===== config.mk =====
export PLATFORM = ihp-sg13g2
export DESIGN_NAME = muldiv_seq_flat
export DESIGN_NICKNAME = d
export VERILOG_FILES = /design/src/rtl/muldiv_seq_if.sv /design/src/rtl/muldiv_seq.sv /design/src/flat_wrapper.sv
export SDC_FILE = /design/constraint.sdc
export NUM_CORES = 1
export LEC_CHECK = 0
export BUFFER_PORTS_ARGS = -buffer_cell sg13g2_buf_2
export CAP_MARGIN = 15
export CORE_UTILIZATION = 30
export DETAILED_ROUTE_END_ITERATION = 8
export SETUP_SLACK_MARGIN = 0.3
export SLEW_MARGIN = 40
export SYNTH_ARGS = -nofsm -noshare
export SYNTH_HDL_FRONTEND = slang
export SYNTH_SLANG_ARGS = --single-unit

===== constraint.sdc =====
create_clock -name clk -period 5 [get_ports clk]
set_input_delay 1 -clock clk [delete_from_list [all_inputs] [get_ports clk]]
set_output_delay 1 -clock clk [all_outputs]
set_load 0.02 [all_outputs]

===== src/rtl/muldiv_seq_if.sv =====
// Request/response bundle between the EX decoder (master) and muldiv_seq (slave).
interface muldiv_seq_if;
  logic        start;
  logic [3:0]  op;
  logic [31:0] a;
  logic [31:0] b;
  logic        read_hilo;
  logic        flush;
  logic        busy;
  logic        stall;
  logic        done;
  logic        div_zero;
  logic [31:0] hi;
  logic [31:0] lo;

  modport master (
    output start, op, a, b, read_hilo, flush,
    input  busy, stall, done, div_zero, hi, lo
  );

  modport slave (
    input  start, op, a, b, read_hilo, flush,
    output busy, stall, done, div_zero, hi, lo
  );
endinterface


===== src/rtl/muldiv_seq.sv =====
// Iterative multiply/divide sequencer and HI/LO owner: 32 RUN cycles, FIX for sign correction, ACC for the
// accumulate family, which exists only when MULDIV_ACC_EN is defined (otherwise Op 4-7 are ignored).
module muldiv_seq (
  input  logic        clk,
  input  logic        rst,
  muldiv_seq_if.slave bus
);
  localparam logic [3:0] OP_MULT  = 4'd0;
  localparam logic [3:0] OP_MULTU = 4'd1;
  localparam logic [3:0] OP_DIV   = 4'd2;
  localparam logic [3:0] OP_DIVU  = 4'd3;
  localparam logic [3:0] OP_MADD  = 4'd4;
  localparam logic [3:0] OP_MADDU = 4'd5;
  localparam logic [3:0] OP_MSUB  = 4'd6;
  localparam logic [3:0] OP_MSUBU = 4'd7;
  localparam logic [3:0] OP_MTHI  = 4'd8;
  localparam logic [3:0] OP_MTLO  = 4'd9;

`ifdef MULDIV_ACC_EN
  typedef enum logic [1:0] {S_IDLE, S_RUN, S_FIX, S_ACC} state_t;
`else
  typedef enum logic [1:0] {S_IDLE, S_RUN, S_FIX} state_t;
`endif

  state_t      state_q, state_d;
  logic [4:0]  cnt_q;
  logic [63:0] p_q;
  logic [31:0] opb_q, a_raw_q, hi_q, lo_q;
  logic        is_div_q, neg_res_q, neg_rem_q, dz_q, done_q, dz_pulse_q;
`ifdef MULDIV_ACC_EN
  logic        is_acc_q, is_sub_q;
  logic        op_acc, op_sub;
`endif

  logic        op_mul, op_div, op_sgn, accept, run_op, busy;
  logic        a_neg, b_neg, div_take;
  logic [31:0] a_mag, b_mag, rem_sub, quot_fix, rem_fix;
  logic [32:0] mul_sum, rem_sh;
  logic [63:0] mul_next, div_next, prod_fix;

  always_comb begin
    op_mul = 1'b0;
    op_div = 1'b0;
    op_sgn = 1'b0;
`ifdef MULDIV_ACC_EN
    op_acc = 1'b0;
    op_sub = 1'b0;
`endif
    case (bus.op)
      OP_MULT:  begin op_mul = 1'b1; op_sgn = 1'b1; end
      OP_MULTU: op_mul = 1'b1;
      OP_DIV:   begin op_div = 1'b1; op_sgn = 1'b1; end
      OP_DIVU:  op_div = 1'b1;
`ifdef MULDIV_ACC_EN
      OP_MADD:  begin op_mul = 1'b1; op_acc = 1'b1; op_sgn = 1'b1; end
      OP_MADDU: begin op_mul = 1'b1; op_acc = 1'b1; end
      OP_MSUB:  begin op_mul = 1'b1; op_acc = 1'b1; op_sgn = 1'b1; op_sub = 1'b1; end
      OP_MSUBU: begin op_mul = 1'b1; op_acc = 1'b1; op_sub = 1'b1; end
`endif
      default: ;
    endcase
  end

  assign accept = (state_q == S_IDLE) & bus.start & ~bus.flush;
  assign run_op = accept & (op_mul | op_div);

  assign a_neg = op_sgn & bus.a[31];
  assign b_neg = op_sgn & bus.b[31];
  assign a_mag = a_neg ? (~bus.a + 32'd1) : bus.a;
  assign b_mag = b_neg ? (~bus.b + 32'd1) : bus.b;

  // Multiply: P = {partial, multiplier}; add multiplicand into the top when the low bit is set, then shift right.
  assign mul_sum  = {1'b0, p_q[63:32]} + (p_q[0] ? {1'b0, opb_q} : 33'd0);
  assign mul_next = {mul_sum, p_q[31:1]};

  // Divide: P = {remainder, dividend/quotient}; the quotient bit shifts in at the bottom.
  assign rem_sh   = {p_q[63:32], p_q[31]};
  assign div_take = (rem_sh >= {1'b0, opb_q});
  assign rem_sub  = rem_sh[31:0] - opb_q;
  assign div_next = div_take ? {rem_sub, p_q[30:0], 1'b1} : {rem_sh[31:0], p_q[30:0], 1'b0};

  assign prod_fix = neg_res_q ? (~p_q + 64'd1) : p_q;
  assign quot_fix = neg_res_q ? (~p_q[31:0] + 32'd1) : p_q[31:0];
  assign rem_fix  = neg_rem_q ? (~p_q[63:32] + 32'd1) : p_q[63:32];

  always_ff @(posedge clk or posedge rst) begin
    if (rst) state_q <= S_IDLE;
    else     state_q <= state_d;
  end

  always_comb begin
    state_d = state_q;
    if (state_q != S_IDLE && bus.flush) begin
      state_d = S_IDLE;
    end else begin
      case (state_q)
        S_IDLE: if (run_op) state_d = S_RUN;
        S_RUN:  if (cnt_q == 5'd31) state_d = S_FIX;
`ifdef MULDIV_ACC_EN
        S_FIX:  state_d = is_acc_q ? S_ACC : S_IDLE;
`else
        S_FIX:  state_d = S_IDLE;
`endif
        default: state_d = S_IDLE;
      endcase
    end
  end

  always_comb begin
    busy         = (state_q != S_IDLE);
    bus.busy     = busy;
    bus.stall    = busy & (bus.start | bus.read_hilo);
    bus.done     = done_q;
    bus.div_zero = dz_pulse_q;
    bus.hi       = hi_q;
    bus.lo       = lo_q;
  end

  always_ff @(posedge clk or posedge rst) begin
    if (rst) begin
      cnt_q      <= 5'd0;
      p_q        <= 64'd0;
      opb_q      <= 32'd0;
      a_raw_q    <= 32'd0;
      hi_q       <= 32'd0;
      lo_q       <= 32'd0;
      is_div_q   <= 1'b0;
      neg_res_q  <= 1'b0;
      neg_rem_q  <= 1'b0;
      dz_q       <= 1'b0;
      done_q     <= 1'b0;
      dz_pulse_q <= 1'b0;
`ifdef MULDIV_ACC_EN
      is_acc_q   <= 1'b0;
      is_sub_q   <= 1'b0;
`endif
    end else begin
      done_q     <= 1'b0;
      dz_pulse_q <= 1'b0;
      cnt_q      <= (state_q == S_RUN && !bus.flush) ? cnt_q + 5'd1 : 5'd0;
      if (accept && bus.op == OP_MTHI) hi_q <= bus.a;
      if (accept && bus.op == OP_MTLO) lo_q <= bus.a;
      if (run_op) begin
        is_div_q  <= op_div;
        neg_res_q <= a_neg ^ b_neg;
        neg_rem_q <= a_neg;
        dz_q      <= op_div & (bus.b == 32'd0);
        a_raw_q   <= bus.a;
        p_q       <= {32'd0, op_div ? a_mag : b_mag};
        opb_q     <= op_div ? b_mag : a_mag;
`ifdef MULDIV_ACC_EN
        is_acc_q  <= op_acc;
        is_sub_q  <= op_sub;
`endif
      end
      if (!bus.flush) begin
        case (state_q)
          S_RUN: p_q <= is_div_q ? div_next : mul_next;
          S_FIX: begin
            if (is_div_q) begin
              if (dz_q) {hi_q, lo_q} <= {a_raw_q, 32'hFFFF_FFFF};
              else      {hi_q, lo_q} <= {rem_fix, quot_fix};
              done_q     <= 1'b1;
              dz_pulse_q <= dz_q;
            end
`ifdef MULDIV_ACC_EN
            else if (is_acc_q) begin
              p_q <= prod_fix;
            end
`endif
            else begin
              {hi_q, lo_q} <= prod_fix;
              done_q       <= 1'b1;
            end
          end
`ifdef MULDIV_ACC_EN
          S_ACC: begin
            {hi_q, lo_q} <= is_sub_q ? ({hi_q, lo_q} - p_q) : ({hi_q, lo_q} + p_q);
            done_q       <= 1'b1;
          end
`endif
          default: ;
        endcase
      end
    end
  end
endmodule


===== src/flat_wrapper.sv =====
// flat-port wrapper written by rule: the top's interface ports become plain ports
module muldiv_seq_flat 
  (clk, rst, bus_start, bus_op, bus_a, bus_b, bus_read_hilo, bus_flush, bus_busy, bus_stall, bus_done, bus_div_zero, bus_hi, bus_lo);
  muldiv_seq_if bus_i ();
  input  logic clk;
  input  logic rst;
  input wire logic [$bits(bus_i.start)-1:0] bus_start;
  input wire logic [$bits(bus_i.op)-1:0] bus_op;
  input wire logic [$bits(bus_i.a)-1:0] bus_a;
  input wire logic [$bits(bus_i.b)-1:0] bus_b;
  input wire logic [$bits(bus_i.read_hilo)-1:0] bus_read_hilo;
  input wire logic [$bits(bus_i.flush)-1:0] bus_flush;
  output wire logic [$bits(bus_i.busy)-1:0] bus_busy;
  output wire logic [$bits(bus_i.stall)-1:0] bus_stall;
  output wire logic [$bits(bus_i.done)-1:0] bus_done;
  output wire logic [$bits(bus_i.div_zero)-1:0] bus_div_zero;
  output wire logic [$bits(bus_i.hi)-1:0] bus_hi;
  output wire logic [$bits(bus_i.lo)-1:0] bus_lo;
  assign bus_i.start = bus_start;
  assign bus_i.op = bus_op;
  assign bus_i.a = bus_a;
  assign bus_i.b = bus_b;
  assign bus_i.read_hilo = bus_read_hilo;
  assign bus_i.flush = bus_flush;
  assign bus_busy = bus_i.busy;
  assign bus_stall = bus_i.stall;
  assign bus_done = bus_i.done;
  assign bus_div_zero = bus_i.div_zero;
  assign bus_hi = bus_i.hi;
  assign bus_lo = bus_i.lo;
  muldiv_seq u_core (.clk(clk), .rst(rst), .bus(bus_i));
endmodule

### After elaboration in Yosys (flattened, before gate mapping)

Index checks and enable logic that the tools add are counted.

| storage, ports and cells | value |
|---|---|
| register bits | 205 |
| input bits | 73 |
| word-level logic and storage cells | 97 |

| operators by class | value |
|---|---|
| $add $sub $neg | 8 |
| magnitude comparators | 1 |
| equality and inequality tests | 10 |
| muxes and demuxes | 36 |
| bitwise logic cells | 16 |
| reduce and logical (&&, ||, !) cells | 13 |

Operators by type and width:

| operator | count |
|---|---|
| $mux W32 | 17 |
| $mux W64 | 6 |
| $add A32 B1 Y32 const B | 4 |
| $not A32 Y32 | 4 |
| $add A64 B1 Y64 const B | 1 |
| $not A64 Y64 | 1 |
| $add A32 B33 Y33 | 1 |
| $ge A33 B32 Y1 | 1 |
| $logic_not A32 Y1 | 1 |
| $sub A32 B32 Y32 | 1 |
| $eq A4 B2 Y1 const B | 2 |
| $eq A4 B4 Y1 const B | 2 |
| $mux W1 | 8 |
| $and A1 B1 Y1 | 7 |
| $mux W2 | 3 |
| $reduce_or A2 Y1 | 3 |
| $add A5 B1 Y5 const B | 1 |
| $eq A5 B5 Y1 const B | 1 |
| $mux W5 | 1 |
| $eq A4 B1 Y1 const B | 1 |
| $logic_and A1 B1 Y1 | 4 |
| $logic_not A4 Y1 | 1 |
| $pmux W2 S2 | 1 |
| $ne A3 B1 Y1 const B | 1 |
| other kinds (10) | 11 |

### Logic depth before layout (Yosys ltp)

| depth | value |
|---|---|
| depth after elaboration | 9 |
| mapped depth | 23 |
| depth with buffers taken out | 14 |

### Worst setup path after synthesis

OpenSTA, ideal clock, no wires.

| timing path | value |
|---|---|
| kind | input to register |
| from | input bus_a[0] |
| to | register u_core.p_q[30] |
| arrival | 2.986 ns |
| data required time | 4.873 ns |
| path slack | 1.887 ns |
| stages | 18 |
| buffers on the path | 4 |
| path through | buf_2 nor4_2 and4_1 buf_2 and4_1 nand4_1 buf_1 or4_1 or2_1 buf_2 nor4_2 nor2b_1 nand2b_1 o21ai_1 xor2_1 o21ai_1 a21oi_1 a21oi_2 |

| between the ends | value |
|---|---|
| longest elaborated chain between the ends | 7 |

RTL lines:

| element | RTL line | RTL |
|---|---|---|
| start, declared | flat_wrapper.sv:9 | `input wire logic [$bits(bus_i.a)-1:0] bus_a;` |
| $not A32 Y32 (*) | muldiv_seq.sv:69 | `assign a_mag = a_neg ? (~bus.a + 32'd1) : bus.a;` |
| $add A32 B1 Y32 (*) | muldiv_seq.sv:69 |  |
| $mux W32 (*) | muldiv_seq.sv:69 |  |
| $mux W32 (*) | muldiv_seq.sv:149 | `p_q <= {32'd0, op_div ? a_mag : b_mag};` |
| $mux W64 (*) | muldiv_seq.sv:143 | `if (run_op) begin` |
| $mux W64 | muldiv_seq.sv:157 | `case (state_q)` |
| $mux W64 (*) | muldiv_seq.sv:156 | `if (!bus.flush) begin` |
| end signal, assigned | muldiv_seq.sv:149 |  |
| end signal, assigned | muldiv_seq.sv:158 | `S_RUN: p_q <= is_div_q ? div_next : mul_next;` |
| end, declared | muldiv_seq.sv:27 | `logic [63:0] p_q;` |

Mark *: on every way between the ends. The rest lies on a longest branch, timed or not.
A chain may end at the register's enable or synchronous reset.

### Worst setup path in the final report

| timing path | value |
|---|---|
| from | register u_core.p_q[0] |
| to | register u_core.hi_q[21] (netlist: u_core.bus.hi[21]) |

| between the ends | value |
|---|---|
| longest elaborated chain between the ends | 6 |

RTL lines:

| element | RTL line | RTL |
|---|---|---|
| $not A64 Y64 | muldiv_seq.sv:82 | `assign prod_fix = neg_res_q ? (~p_q + 64'd1) : p_q;` |
| $add A64 B1 Y64 | muldiv_seq.sv:82 |  |
| $mux W64 | muldiv_seq.sv:82 |  |
| $mux W32 | muldiv_seq.sv:160 | `if (is_div_q) begin` |
| $mux W32 | muldiv_seq.sv:157 |  |
| $mux W32 | muldiv_seq.sv:156 |  |
| end signal, assigned | muldiv_seq.sv:161 | `if (dz_q) {hi_q, lo_q} <= {a_raw_q, 32'hFFFF_FFFF};` |
| end signal, assigned | muldiv_seq.sv:162 | `else {hi_q, lo_q} <= {rem_fix, quot_fix};` |
| end signal, assigned | muldiv_seq.sv:172 | `{hi_q, lo_q} <= prod_fix;` |
| end, declared | muldiv_seq.sv:28 | `logic [31:0] opb_q, a_raw_q, hi_q, lo_q;` |

Every way passes these cells.

==> results.md <==
* Placer Congestion at roughly 0.53
* RSZ-0062 raised after global routing: no
* Hold crit path type: reg -> reg
* Placed cell areas at roughly 33000 um^2
* Crit path kind: reg -> reg
* Mapped Area at 33500 um^2
* IO Pins at ~140
* Max VDD drop at between 7 and 8 mV
* Top-count cell post-synth: o21ai_1
* Initial Util at 0.3019
* Main combinational cell family by area after synthesis: simple AND/OR/NAND/NOR gates
* First-pass GRT wire length at 135300 um
* Post-Syn Instances at around 2500
* Core ar. at roughly 110000 um^2
* Final setup viols at 0
* TritonCTS clock tree: built
* Final hold violation count at 0
* CTS sink count at 205
* Yosys top cell by area: dfrbpq_1
* Max Cap Viol at 0
* Top-area cell type share of the netlist area at 0.2999
* Flop pwr share at 0.397
* Remaining DRCs at 0
* Yosys cell types at 41
* CP Capture Type: flop
* Die extent in y at approximately 370 um
* Top FF cell, synth: dfrbpq_1
* Largest net degree at the start of global routing at 9
* Detailed-route wire length at just over 90000 um
* Area delta synth->final at 3.683%
* DRT antenna net count at 0
* Finished Cell Area at 34730 um^2
* Startpoint Class: flop
* Max-slew violations at 0
* Final hold slack at 0.2879 ns
* H-tree depth at 2
* CTS Buf Count at 31
* Skew final at about 0.010 ns
* Clock latency at the later pin of the worst-skew pair at 0.26 ns
* CTS root buf: buf_16
* Ant. Diodes at 0
* GR Util All Layers at 0.08522
* Dpl hpwl at 75770 um
* Simple-gate share of the synthesized area at 0.2298
* Sw frac at 0.3621
* Total power at 7.877 mW
* Cell row count at 88
* Number of global-route vias before repair at 18004
* Final nets at roughly 2700
* # hold bufs at CTS at 0
* CP max FO at 8
* Largest cells by area after synthesis: dfrbpq_1 (30%), o21ai_1 (9.4%), xnor2_1 (7.0%)
* Cell Count, Final, Fillers Out at 2627
* Port bufs at 140
* Worst-Margin Slew at roughly 0.49 ns
* Post-synthesis mux area share at 0.02492
* Internal Dissipation at 5.019 mW
* GRT Residual Overflow at 0
* Status: completed
* Via density at 7.108
* Post-synth top cells: o21ai_1 (348), buf_1 (247), nand2_1 (211), dfrbpq_1 (205), nor2_1 (185)
* Mapped Nets at 2615
* Final Critical Period at 3.259 ns
* PD cells at 226.8 nW/um^2
* Synth Area per Inst at about 13 um^2
* Max-fanout violation count at 0
* Slew Limit Headroom at 0.8065
* Tap cells at 0
* Tcrit/Tclk final at 0.6519
* Maximum achievable frequency at 0.3068 GHz
* First drt pass iteration count at 5
* Register area share after synthesis at 0.2999
* Static power due to leakage at slightly below 5000 nW
* Vias at 18673
* DRT iter0 DRCs at 1413
* Post-CTS Setup Inserts at 0
* DIE AREA at roughly 140000 um^2
* Combinational share of power at 0.410
* Post-placement cell count at 2593
* CTS max path bufs at 3
* Worst EP arrival at 3.38 ns
* PostCTS Resize Cnt at 0
* Number of synthesized register bits at between 200 and 250
* Clock transition at path regs at around 0.030 ns
* P_sw at 2.853 mW
* Worst path required time at 5.12 ns
* Compound-Gate Fraction of Synth Area at 0.2224
* Clk pwr share at 0.193
* Die width at approximately 370 um
* Xor-xnor portion of the synthesized cell area at 0.1031
* Initial antenna violation count at 0
* Wire length per cell at roughly 35 um
* Setup TNS at 0 ns
* Layout cell share with drive strength beyond 1 at 0.08679
* Yosys Warn Count at 1
## power groups by stage
stage                     Clock [mW]  Sequential, mW  Combinational, mW
final                           1.52            3.13               3.23
after detailed placement           0            3.14               3.17
after global routing            1.57            3.17               3.52
after global placement             0            3.13               3.15
after floorplan                    0            2.94               2.77
after CTS                       1.50            3.12               3.19
## through the flow
step                setup slack, ns    util
finish                        1.741  0.3130
global route                  1.493  0.3130
CTS                           1.769  0.3130
detailed placement            1.621  0.2993
global placement              1.674  0.2993
floorplan                    0.3181       -
## state kept, by name, summed over array words and instances (netlist names)
register and count:
u_core.neg_res_q 1, u_core.bus.lo 32, u_core.state_q 2, u_core.cnt_q 5, u_core.dz_q 1, u_core.opb_q 32
u_core.neg_rem_q 1, u_core.a_raw_q 32, u_core.bus.hi 32, u_core.is_div_q 1, u_core.bus.div_zero 1, u_core.p_q 64
u_core.bus.done 1
## per-layer routing
| layer | vias up | global-route usage | wire length (um) |
|---|---|---|---|
| Metal5 | - | 0.0001499 | 154 |
| Metal4 | 14 | 0.006826 | 7164 |
| Metal3 | 838 | 0.1427 | 43010 |
| Metal2 | 8847 | 0.1965 | 42190 |
| Metal1 | 8974 | - | - |
## logic make-up (layout without fill, tap and decap cells)
family,Yosys count,count (layout)
mux,46,46
simple gates,861,861
compound gates,746,746
buf+inv,446,531
xor+xnor,238,238
flops,205,205
## layout make-up
cell class,count,area [um^2]
clock buffers,34,1520
inverters,94,547.9
repair buffers,403,3179
fillers,7501,76240
multi-input cells,1891,19440
flip-flops and latches,205,10040
## placed cells by master, fill, tap and decap left out, types with 12 or more instances in the layout
master and instances:
o21ai_1 348, buf_1 263, nand2_1 211, dfrbpq_1 205, nor2_1 185, a21oi_1 170, xnor2_1 162, buf_2 140
a22oi_1 139, nand2b_1 104, inv_1 84, xor2_1 76, nor3_1 62, a221oi_1 59, and2_1 52, nand3_1 48
mux2_1 46, nor2b_1 43, buf_16 33, a21o_1 27, or2_1 21, nand4_1 21, nor3_2 17, nand3b_1 14
and3_1 14, nor4_1 13, or3_1 12
## worst paths after layout
path,cells after the start,start,endpoint,slack (ns)
min in group asynchronous,3,rst,u_core.cnt_q[3],1.20
max in group asynchronous,7,rst,u_core.p_q[6],2.77
worst max register to register,17,u_core.p_q[0],u_core.bus.hi[21],1.74
worst min-delay path,2,u_core.a_raw_q[23],u_core.a_raw_q[23],0.29
worst min register to register,2,u_core.a_raw_q[23],u_core.a_raw_q[23],0.29
worst max-delay path,17,u_core.p_q[0],u_core.bus.hi[21],1.74
## worst max-delay path, stage by stage, from the launching register on
cell      delay [ns]
dfrbpq_1        0.22
buf_1           0.16
or4_1           0.28
or4_1           0.26
or4_1           0.25
or4_1           0.21
nor3_2          0.11
nand2b_2        0.09
nor3_2          0.12
nand3b_1        0.20
or3_1           0.24
buf_1           0.17
buf_1           0.17
buf_1           0.15
buf_1           0.15
o21ai_1         0.14
xnor2_1         0.09
a221oi_1        0.13
Note: power is estimated with default switching activity, not from simulation.
